`src/rtl/rca_accumulator.sv`:
```
// Streaming burst accumulator: sums N-bit words into an N+G-bit register.
// Optional RCA_ACC_SAT_EN saturates the sum at all-ones after overflow.
module rca_accumulator #(
  parameter int N = 8,
  parameter int G = 2,
  parameter int C = 4
) (
  input  logic             clk,
  input  logic             rst_n,
  input  logic             in_valid,
  output logic             in_ready,
  input  logic [N-1:0]     in_data,
  input  logic             in_last,
  output logic             out_valid,
  input  logic             out_ready,
  output logic [N+G-1:0]   out_sum,
  output logic [C-1:0]     out_count,
  output logic             out_ovf
);

  localparam int W = N + G;

  typedef enum logic {ACC, HOLD} state_t;

  state_t         state;
  state_t         state_nxt;
  logic [W-1:0]   acc;
  logic [C-1:0]   cnt;
  logic           ovf;
  logic [W:0]     add;
  logic [W-1:0]   acc_nxt;
  logic [C-1:0]   cnt_nxt;
  logic           ovf_nxt;
  logic           accept;
  logic           burst_end;
  logic           drain;

  assign in_ready  = (state == ACC);
  assign accept    = in_valid && in_ready;
  assign add       = {1'b0, acc} + {{(G+1){1'b0}}, in_data};
  assign ovf_nxt   = ovf | add[W];
  assign cnt_nxt   = cnt + 1'b1;
  // A full counter forces the burst closed regardless of in_last.
  assign burst_end = accept && (in_last || (cnt_nxt == {C{1'b1}}));
  assign drain     = out_valid && out_ready;

`ifdef RCA_ACC_SAT_EN
  assign acc_nxt = ovf_nxt ? {W{1'b1}} : add[W-1:0];
`else
  assign acc_nxt = add[W-1:0];
`endif

  always_comb begin
    state_nxt = state;
    unique case (state)
      ACC:  if (burst_end) state_nxt = HOLD;
      HOLD: if (drain)     state_nxt = ACC;
      default: state_nxt = ACC;
    endcase
  end

  always_ff @(posedge clk or negedge rst_n) begin
    if (!rst_n) begin
      state     <= ACC;
      acc       <= '0;
      cnt       <= '0;
      ovf       <= 1'b0;
      out_valid <= 1'b0;
      out_sum   <= '0;
      out_count <= '0;
      out_ovf   <= 1'b0;
    end else begin
      state <= state_nxt;
      if (accept) begin
        acc <= acc_nxt;
        cnt <= cnt_nxt;
        ovf <= ovf_nxt;
      end
      if (burst_end) begin
        out_valid <= 1'b1;
        out_sum   <= acc_nxt;
        out_count <= cnt_nxt;
        out_ovf   <= ovf_nxt;
      end
      if (drain) begin
        out_valid <= 1'b0;
        acc       <= '0;
        cnt       <= '0;
        ovf       <= 1'b0;
      end
    end
  end

endmodule

```
`config.mk`:
```
export PLATFORM = ihp-sg13g2
export DESIGN_NAME = rca_accumulator
export DESIGN_NICKNAME = d
export VERILOG_FILES = /design/src/rtl/rca_accumulator.sv
export SDC_FILE = /design/constraint.sdc
export NUM_CORES = 1
export LEC_CHECK = 0
export BUFFER_PORTS_ARGS = -buffer_cell sg13g2_buf_2
export CORE_MARGIN = 20
export CORE_UTILIZATION = 30
export DETAILED_ROUTE_END_ITERATION = 6
export PLACE_DENSITY = 0.46
export SYNTH_ARGS = -nofsm -noshare
export SYNTH_HDL_FRONTEND = slang
export SYNTH_SLANG_ARGS = --single-unit
```
`constraint.sdc`:
```
create_clock -name clk -period 1.5 [get_ports clk]
set_input_delay 0.15 -clock clk [delete_from_list [all_inputs] [get_ports clk]]
set_output_delay 0.15 -clock clk [all_outputs]
set_load 0.01 [all_outputs]
```
==> results of run 1 <==
==> per-layer routing <==
layer	vias to the layer above	wire length, um	global-route usage [%]
Metal1	915	-	-
Metal5	-	0	0
Metal2	771	3710	11.3
Metal4	0	53	0
Metal3	9	3000	7.33
==> worst max-delay path: cells and delay by family, from the launching register on <==
| family | cells | cell delay (ns) |
|---|---|---|
| simple gates | 4 | 0.65 |
| flops | 1 | 0.22 |
| xor+xnor | 1 | 0.12 |
| mux | 1 | 0.12 |
| compound gates | 1 | 0.11 |
==> final timing paths <==
check / cells past startpoint / slack, ns / end / startpoint
max: 7 / 0.16 / out_sum[7] / acc[1]
min: 1 / 0.16 / acc[4] / rst_n
max reg2reg: 7 / 0.16 / out_sum[7] / acc[1]
min reg2reg: 2 / 0.28 / out_count[0] / out_count[0]
max in group asynchronous: 2 / 1.02 / out_ovf / rst_n
min in group clk: 3 / 0.17 / out_sum[0] / in_data[0]
==> area by class of cell <==
cell class	count	area [sq um]	share of cell area (%)
multi-input combinational	180	1830	45.8
sequential	32	1570	39.2
timing repair buffer	48	421	10.5
clock buffer	9	131	3.27
inverter	9	49.0	1.23
==> state kept, by name, indices dropped and copies added, names as in the netlist <==
name and cells:
ovf 1, state 1, acc 10, out_count 4, out_sum 10, out_valid 1, out_ovf 1, cnt 4
==> logic make-up after synthesis <==
kind of cell           Yosys count  share of synthesized area [%]
buffers and inverters           18                           3.70
AO/OA/AOI/OAI                   40                           11.5
XOR/XNOR                        22                           9.05
flip-flops                      32                           44.4
multiplexers                     4                           2.06
AND/OR/NAND/NOR                114                           29.2
==> synthesized netlist by cell type <==
| library cell | n | area (sq um) |
|---|---|---|
| o21ai_1 | 18 | 163 |
| nand4_1 | 6 | 65.3 |
| nor3_2 | 1 | 16.3 |
| xor2_1 | 10 | 145 |
| inv_1 | 9 | 49.0 |
| a21oi_1 | 11 | 99.8 |
| nor4_1 | 4 | 43.5 |
| and2_1 | 5 | 45.4 |
| mux2_1 | 4 | 72.6 |
| xnor2_1 | 12 | 174 |
| buf_1 | 8 | 58.1 |
| a22oi_1 | 1 | 10.8 |
| nand2_2 | 1 | 10.9 |
| and4_1 | 2 | 29.0 |
| nand2b_1 | 2 | 18.1 |
| nand2_1 | 30 | 218 |
| a221oi_1 | 2 | 29.0 |
| or4_1 | 4 | 58.1 |
| or3_1 | 1 | 12.7 |
| a21o_1 | 7 | 88.9 |
| dfrbpq_1 | 32 | 1570 |
| and3_2 | 2 | 25.4 |
| nor2_1 | 23 | 167 |
| and3_1 | 4 | 50.8 |
| nand3b_1 | 2 | 25.4 |
| or2_1 | 8 | 72.6 |
| nand3_1 | 11 | 99.8 |
| nor2b_1 | 2 | 18.1 |
| buf_8 | 1 | 23.6 |
| nor3_1 | 6 | 54.4 |
| a21oi_2 | 1 | 14.5 |
==> power by group <==
group          switching (mW)  internal (mW)  total (mW)
combinational           0.587          0.533        1.12
sequential              0.183           1.65        1.83
clock                   0.213          0.219       0.433
==> through the flow <==
stage | total power [mW] | cells | instance area [sq um] | utilization, %
finish | 3.38 | 278 | 4000 | 36.3
floorplan | 2.58 | 230 | 3530 | -
global route | 3.62 | 278 | 4000 | 36.3
global placement | 2.96 | 268 | 3840 | 34.9
CTS | 3.41 | 277 | 3970 | 36.0
detailed placement | 2.96 | 268 | 3840 | 34.9
==> timing repair <==
item                                   4_1_cts  5_1_grt
setup endpoints to repair                    0        3
setup buffers                                0        1
endpoints found under the hold margin        0        0
==> results.toml, run 1 <==
[grt]
grt_first_pass_wirelength_um = 11000
grt_antenna_before_repair = 0
gr-total-overflow = 0
grt_max_degree = 9
grt_pass1_vias = 1780
grt_util_all_layers_pct = 4.53

[final_layout]
final_common_cell = "dfrbpq_1"
fillers = 737
layout-drive-gt1-share_pct = 16.5
layout-area-overhead-vs-synth_pct = 13.3
diodes = 0
layout.nets = 293
final_cell_mix = "dfrbpq_1 (32), buf_2 (31), nand2_1 (30)"

[floorplanning]
core_area_sq_mm = 0.0110
io_pins = 30
num_rows = 27
die_x_um = 148
die_h_um = 148
num_tap_cells = 0
design.die.area_sq_mm = 0.0220
start_util_pct = 32.0

[synthesis]
synth_area_sq_mm = 0.00353
synth_fp_nets = 243
yosys_register_bits = 32
synth.distinct_cells = 31
avgSynthCellArea_sq_um = 15.3
ys_seq_area_share_pct = 44.4
synthCells = 230
ys_warn_count = 1

[timing]
max_freq_mhz = 747
hold_viol = 0
final.setup.tns_ns = 0
fin_skew_ns = 0.00801
grt_setup_unrepaired = "no"
maxSlewHeadroom_pct = 89.6
min_period_ns = 1.34
setup_viol = 0
maxSlewViolCount = 0
setup_ws_ns = 0.162
period_share_pct = 89.2
fin_hold_ws_ns = 0.156
fanout_violations = 0
tightest_slew_ns = 0.262

[clock_network]
cts_tree = "built"
cts_max_level = 3
clock_sinks = 32
postCtsHoldBufs = 0
root_buffer = "buf_4"
cts_resized = 0
cts_inserted_buffers = 9
clock_latency_ns = 0.23
clockBufferDepth = 2
clkTransAtPathRegs_ns = 0.04

[setup_path]
cp.arrival_ns = 1.45
crit_path_max_fanout = 4
worstSetupStartpointType = "flip-flop"
crit_path_cell_trace = "a22oi_1, or3_1, and3_2, nor4_1, nor3_1, xor2_1, mux2_1"
end_kind = "flip-flop"
critical_path_class = "reg -> reg"
crit_required_ns = 1.61
slowest_stage = "dfrbpq_1"
critical_path.max_stage_delay_ns = 0.22

[drt]
vias = 1695
dr.first_iter.drc_count = 65
postRouteAntennaNets = 0
firstDrtPassIters = 4
drt_wl_total_um = 6760
drt-vias-per-instance = 6.10
drc = 0
wl_per_cell_um = 24.3

[min_path]
min_path_type = "in -> async"

[power]
leakagePower_nw = 451
p_per_area_mw_per_mm2 = 846
ir_drop_mv = 5.58

[status]
status = "finished, final reports clean"

[flow_run]
drv_cap = 0

[placed_design]
post-dp-hpwl_um = 5170
io_buffers = 29
pre_cts_slack_ns = 0.116
gp_congestion = 0.469
No activity file was read; power rests on OpenSTA's default activity.
==> run 2, diff against run 1 <==
Settings changed: HOLD_SLACK_MARGIN from default to 0.12, REMOVE_ABC_BUFFERS from default to 1.
==> run 2 against run 1 <==
  * Die area unchanged
  * Final area increased by 1.1%
  * Global-route usage increased by 0.10 points
  * First-iteration DRC count decreased by 7.7%
  * Critical endpoint is now out_ovf
  * Maximum frequency increased by 0.76%
  * Highest routed layer unchanged
  * Critical path type unchanged
  * Flip-flop and latch count unchanged
  * Largest cell class unchanged
  * Worst setup slack improved by 0.010 ns
  * Register-to-register slack about the same
  * Power increased by 0.37%
==> results.toml, run 2 (synthesis gave the netlist of run 1 again) <==
[status]
status = "finished, final reports clean"

[setup_path]
worstSetupStartpointType = "flip-flop"
crit_path_frequent_cell = "o21ai_1"
rr_worst_depth = 8
reg2reg_from = "acc[1]"
crit_end = "out_ovf"
critical_path.max_stage_delay_ns = 0.23
cp.arrival_ns = 1.44
crit_path_cell_trace = "a22oi_1, or3_1, and3_2, nor3_2, o21ai_1, buf_8, o21ai_1, a21o_1"
critical_path_class = "reg -> reg"
r2r_end = "out_ovf"
r2r_slack_ns = 0.17
slowest_stage = "dfrbpq_1"
crit_required_ns = 1.61
crit_path_max_fanout = 7
crit_start = "acc[1]"
end_kind = "flip-flop"

[power]
ir_drop_mv = 6.27
total_power_mw = 3.40
leakagePower_nw = 451
p_per_area_mw_per_mm2 = 840

[min_path]
min_path_type = "in -> async"

[final_layout]
diodes = 0
layout-area-overhead-vs-synth_pct = 14.6
finalNonFillerCells = 282
final_common_cell = "dfrbpq_1"
layout-drive-gt1-share_pct = 16.7
layout.nets = 297
finalCoreUtilization_pct = 36.7
reg_top3 = "acc: 10 flops, out_sum: 10 flops"
final_cell_mix = "dfrbpq_1 (32), buf_2 (31), nand2_1 (30)"
fillers = 728

[timing]
min_period_ns = 1.33
maxSlewHeadroom_pct = 84.1
hold_viol = 0
maxSlewViolCount = 0
setup_ws_ns = 0.172
fanout_violations = 0
grt_setup_unrepaired = "no"
fin_skew_ns = 0.00721
tightest_slew_ns = 0.398
setup_viol = 0
max_freq_mhz = 753
final.setup.tns_ns = 0
period_share_pct = 88.5

[drt]
wl_metal4_um = 34
wl_metal3_um = 3310
vias = 1694
drt-vias-per-instance = 6.01
wl_per_cell_um = 24.4
drt_wl_total_um = 6870
postRouteAntennaNets = 0
firstDrtPassIters = 4
metal2_length_um = 3530
dr.first_iter.drc_count = 60
drc = 0

[placed_design]
pre_cts_slack_ns = 0.0807
io_buffers = 29
place_inst = 272
gp_congestion = 0.473
post-dp-hpwl_um = 5200

[clock_network]
cts_resized = 0
root_buffer = "buf_4"
clock_sinks = 32
clock_latency_ns = 0.23
clkTransAtPathRegs_ns = 0.04
clockBufferDepth = 2
cts_inserted_buffers = 9
cts_tree = "built"
cts_max_level = 3

[floorplanning]
die_x_um = 148
num_tap_cells = 0
die_h_um = 148
core_area_sq_mm = 0.0110
num_rows = 27
design.die.area_sq_mm = 0.0220
start_util_pct = 32.0
io_pins = 30

[grt]
gr-total-overflow = 0
grt_antenna_before_repair = 0
grt_max_degree = 9
grt_util_all_layers_pct = 4.63
grt_first_pass_wirelength_um = 11200
grt_pass1_vias = 1862

[flow_run]
drv_cap = 0
==> run 2: cell types whose count changed in the layout (fill, tap and decap cells not counted) <==
cell / previous run / this run
buf_8: 1 / 2
buf_1: 16 / 19
==> run 2: how the worst min path moves through the flow <==
stage                        end  slack [ns]         start
detailed placement  out_count[2]        0.28  out_count[2]
finish                    acc[5]        0.17         rst_n
floorplan                 acc[0]        0.25         rst_n
CTS                   out_sum[0]        0.15    in_data[0]
global placement    out_count[1]        0.27  out_count[1]
global route              acc[5]        0.16         rst_n
==> run 2: per-stage QoR <==
stage,hold slack [ns],area (sq um)
after floorplan,0.247,3450
after global placement,0.271,3890
after detailed placement,0.276,3890
after CTS,0.152,4020
after global routing,0.157,4040
final,0.165,4040
==> run 2: what timing repair did <==
item                                    4_1_cts  5_1_grt
setup buffers                                 0        1
endpoints found under the setup margin        0        5
hold endpoints to repair                      0        0
hold buffers                                  0        0
==> run 2: area by class of cell <==
class	instances	area (sq um)	area share [%]
clock buffer	9	131	3.23
timing repair buffer	52	466	11.5
multi-input combinational	180	1830	45.2
inverter	9	49.0	1.21
sequential	32	1570	38.8
==> run 2: critical path, delay by kind of cell, from the launching register on <==
kind / cells / cell delay [ns]
buffers and inverters: 1 / 0.10
and+or+nand+nor: 3 / 0.43
DFF: 1 / 0.23
AOI/OAI and AO/OA: 4 / 0.46
==> run 2: layer usage <==
metal / global-route usage [%] / vias to the layer above / part of all wire [%]
Metal1: - / 928 / -
Metal2: 10.9 / 758 / 51
Metal3: 7.99 / 8 / 48
Metal4: 0 / 0 / 0.50
Metal5: 0 / - / 0
==> run 2: power breakdown <==
group	switching, mW	internal [mW]
logic	0.611	0.548
clock network	0.208	0.219
registers	0.162	1.65
total	0.981	2.41
==> run 3, diff against run 2 <==
Settings changed: SETUP_SLACK_MARGIN from default to 0.5.
==> run 3 against run 2 <==
  * Maximum frequency increased by 6.8%
  * Worst hold slack got worse by 0.0053 ns
  * Global-route usage increased by 0.096 points
  * Power up 7.3%
  * Flip-flop and latch count stayed put
  * Critical endpoint unchanged
==> results.toml, run 3 (synthesis gave the netlist of run 1 again) <==
[timing]
min_period_ns = 1.24
setup_viol = 0
hold_viol = 0
tightest_slew_ns = 0.279
fin_skew_ns = 0.00793
setup_ws_ns = 0.256
maxSlewHeadroom_pct = 88.9
period_share_pct = 82.9
max_freq_mhz = 804
grt_setup_unrepaired = "yes"
fanout_violations = 0
maxSlewViolCount = 0
final.setup.tns_ns = 0

[drt]
drt-vias-per-instance = 5.72
drt_wl_total_um = 7220
dr.first_iter.drc_count = 82
firstDrtPassIters = 4
wl_per_cell_um = 23.1
vias = 1784
drc = 0
postRouteAntennaNets = 0

[grt]
grt_first_pass_wirelength_um = 11500
grt_max_degree = 9
metal4_usage_pct = 0
grt_util_metal3_pct = 7.97
grt_pass1_vias = 1919
grt_antenna_before_repair = 0
grt_util_all_layers_pct = 4.73
top_usage_layer = "Metal2"
use_metal2_pct = 11.3
gr-total-overflow = 0

[power]
p_per_area_mw_per_mm2 = 812
intPower_mw = 2.58
swShare_pct = 29.2
leakagePower_nw = 428
combPwrFrac_pct = 38.3
power_switching_mw = 1.06
ir_drop_mv = 9.51
seq_power_share_pct = 49.8
pwr-share-clk_pct = 11.9

[floorplanning]
num_rows = 27
die_x_um = 148
core_area_sq_mm = 0.0110
design.die.area_sq_mm = 0.0220
io_pins = 30
num_tap_cells = 0
start_util_pct = 32.0
die_h_um = 148

[min_path]
min_path_type = "in -> async"

[status]
status = "finished, final reports clean"

[clock_network]
cts_max_level = 3
cts_inserted_buffers = 9
cts_tree = "built"
root_buffer = "buf_4"
clkTransAtPathRegs_ns = 0.04
clock_latency_ns = 0.23
clock_sinks = 32
clockBufferDepth = 2

[setup_path]
crit_path_frequent_cell = "o21ai_1"
critical_path.max_stage_delay_ns = 0.20
rr_worst_depth = 8
worstSetupStartpointType = "flip-flop"
critPathTopFamily = "compound AO/OA/AOI/OAI gates"
cp.arrival_ns = 1.36
critPathBufInv = 1
crit_path_max_fanout = 7
slowest_stage = "dfrbpq_2"
end_kind = "flip-flop"
critical_path_class = "reg -> reg"
crit_required_ns = 1.62
crit_path_cell_trace = "a22oi_1, or3_1, and3_2, nor3_2, o21ai_1, buf_8, o21ai_1, a21o_1"
crit_cells = 8

[placed_design]
place_area_sq_mm = 0.00389
pre_cts_slack_ns = 0.0807
io_buffers = 29
gp_congestion = 0.473
post-dp-hpwl_um = 5200

[final_layout]
layout-drive-gt1-share_pct = 26.6
final_cell_area_sq_mm = 0.00449
reg_top3 = "acc: 10 flops, out_sum: 10 flops"
layout.nets = 327
diodes = 0
final_cell_mix = "buf_1 (42), buf_2 (33), nand2_1 (27)"
final_common_cell = "buf_1"
layout-area-overhead-vs-synth_pct = 27.2

[flow_run]
drv_cap = 0
-- run 3: cell count changes in the layout (fill, tap and decap cells not counted), sizes merged --
cell	before	now
buf	61	91
-- run 3: routing by layer --
layer | wire [um] | up-vias
Metal1 | - | 985
Metal2 | 3800 | 787
Metal3 | 3330 | 12
Metal4 | 89 | 0
Metal5 | 0 | -
-- run 3: path summary, 6_finish.rpt --
| check | from | endpoint | slack, ns |
|---|---|---|---|
| max in group asynchronous | rst_n | out_count[3] | 0.92 |
| max reg2reg | acc[1] | out_ovf | 0.26 |
| min reg2reg | out_count[3] | out_count[3] | 0.28 |
| min in group clk | in_data[0] | out_sum[0] | 0.17 |
| max | acc[1] | out_ovf | 0.26 |
| min | rst_n | acc[5] | 0.16 |
-- run 3: area by class of cell --
| cell class | instances | area (sq um) |
|---|---|---|
| Inverter | 9 | 49.0 |
| Sequential cell | 32 | 1580 |
| Timing Repair Buffer | 82 | 782 |
| Clock buffer | 9 | 131 |
| Fill cell | 713 | 6540 |
| Multi-Input combinational cell | 180 | 1940 |
-- run 3: power groups by stage --
stage	registers (mW)	clock network [mW]	logic, mW
after global placement	1.82	0	1.15
after detailed placement	1.83	0	1.15
after global routing	1.84	0.487	1.57
after floorplan	1.86	0	0.682
after CTS	1.82	0.449	1.28
final	1.82	0.432	1.40
-- run 3: through the flow --
stage / hold WS [ns] / instances / util, % / total power, mW
3_5_place_dp: 0.276 / 272 / 35.3 / 2.98
6_report: 0.160 / 312 / 40.7 / 3.64
2_1_floorplan: 0.247 / 221 / - / 2.54
5_1_grt: 0.157 / 312 / 40.7 / 3.90
4_1_cts: 0.152 / 298 / 38.5 / 3.55
3_3_place_gp: 0.271 / 272 / 35.3 / 2.98
-- run 3: what timing repair did --
item | CTS | global route
endpoints found under the setup margin | 24 | 29
pin swaps | 22 | 36
gates resized for setup | 20 | 24
setup buffers | 17 | 14
hold buffers | 0 | 0
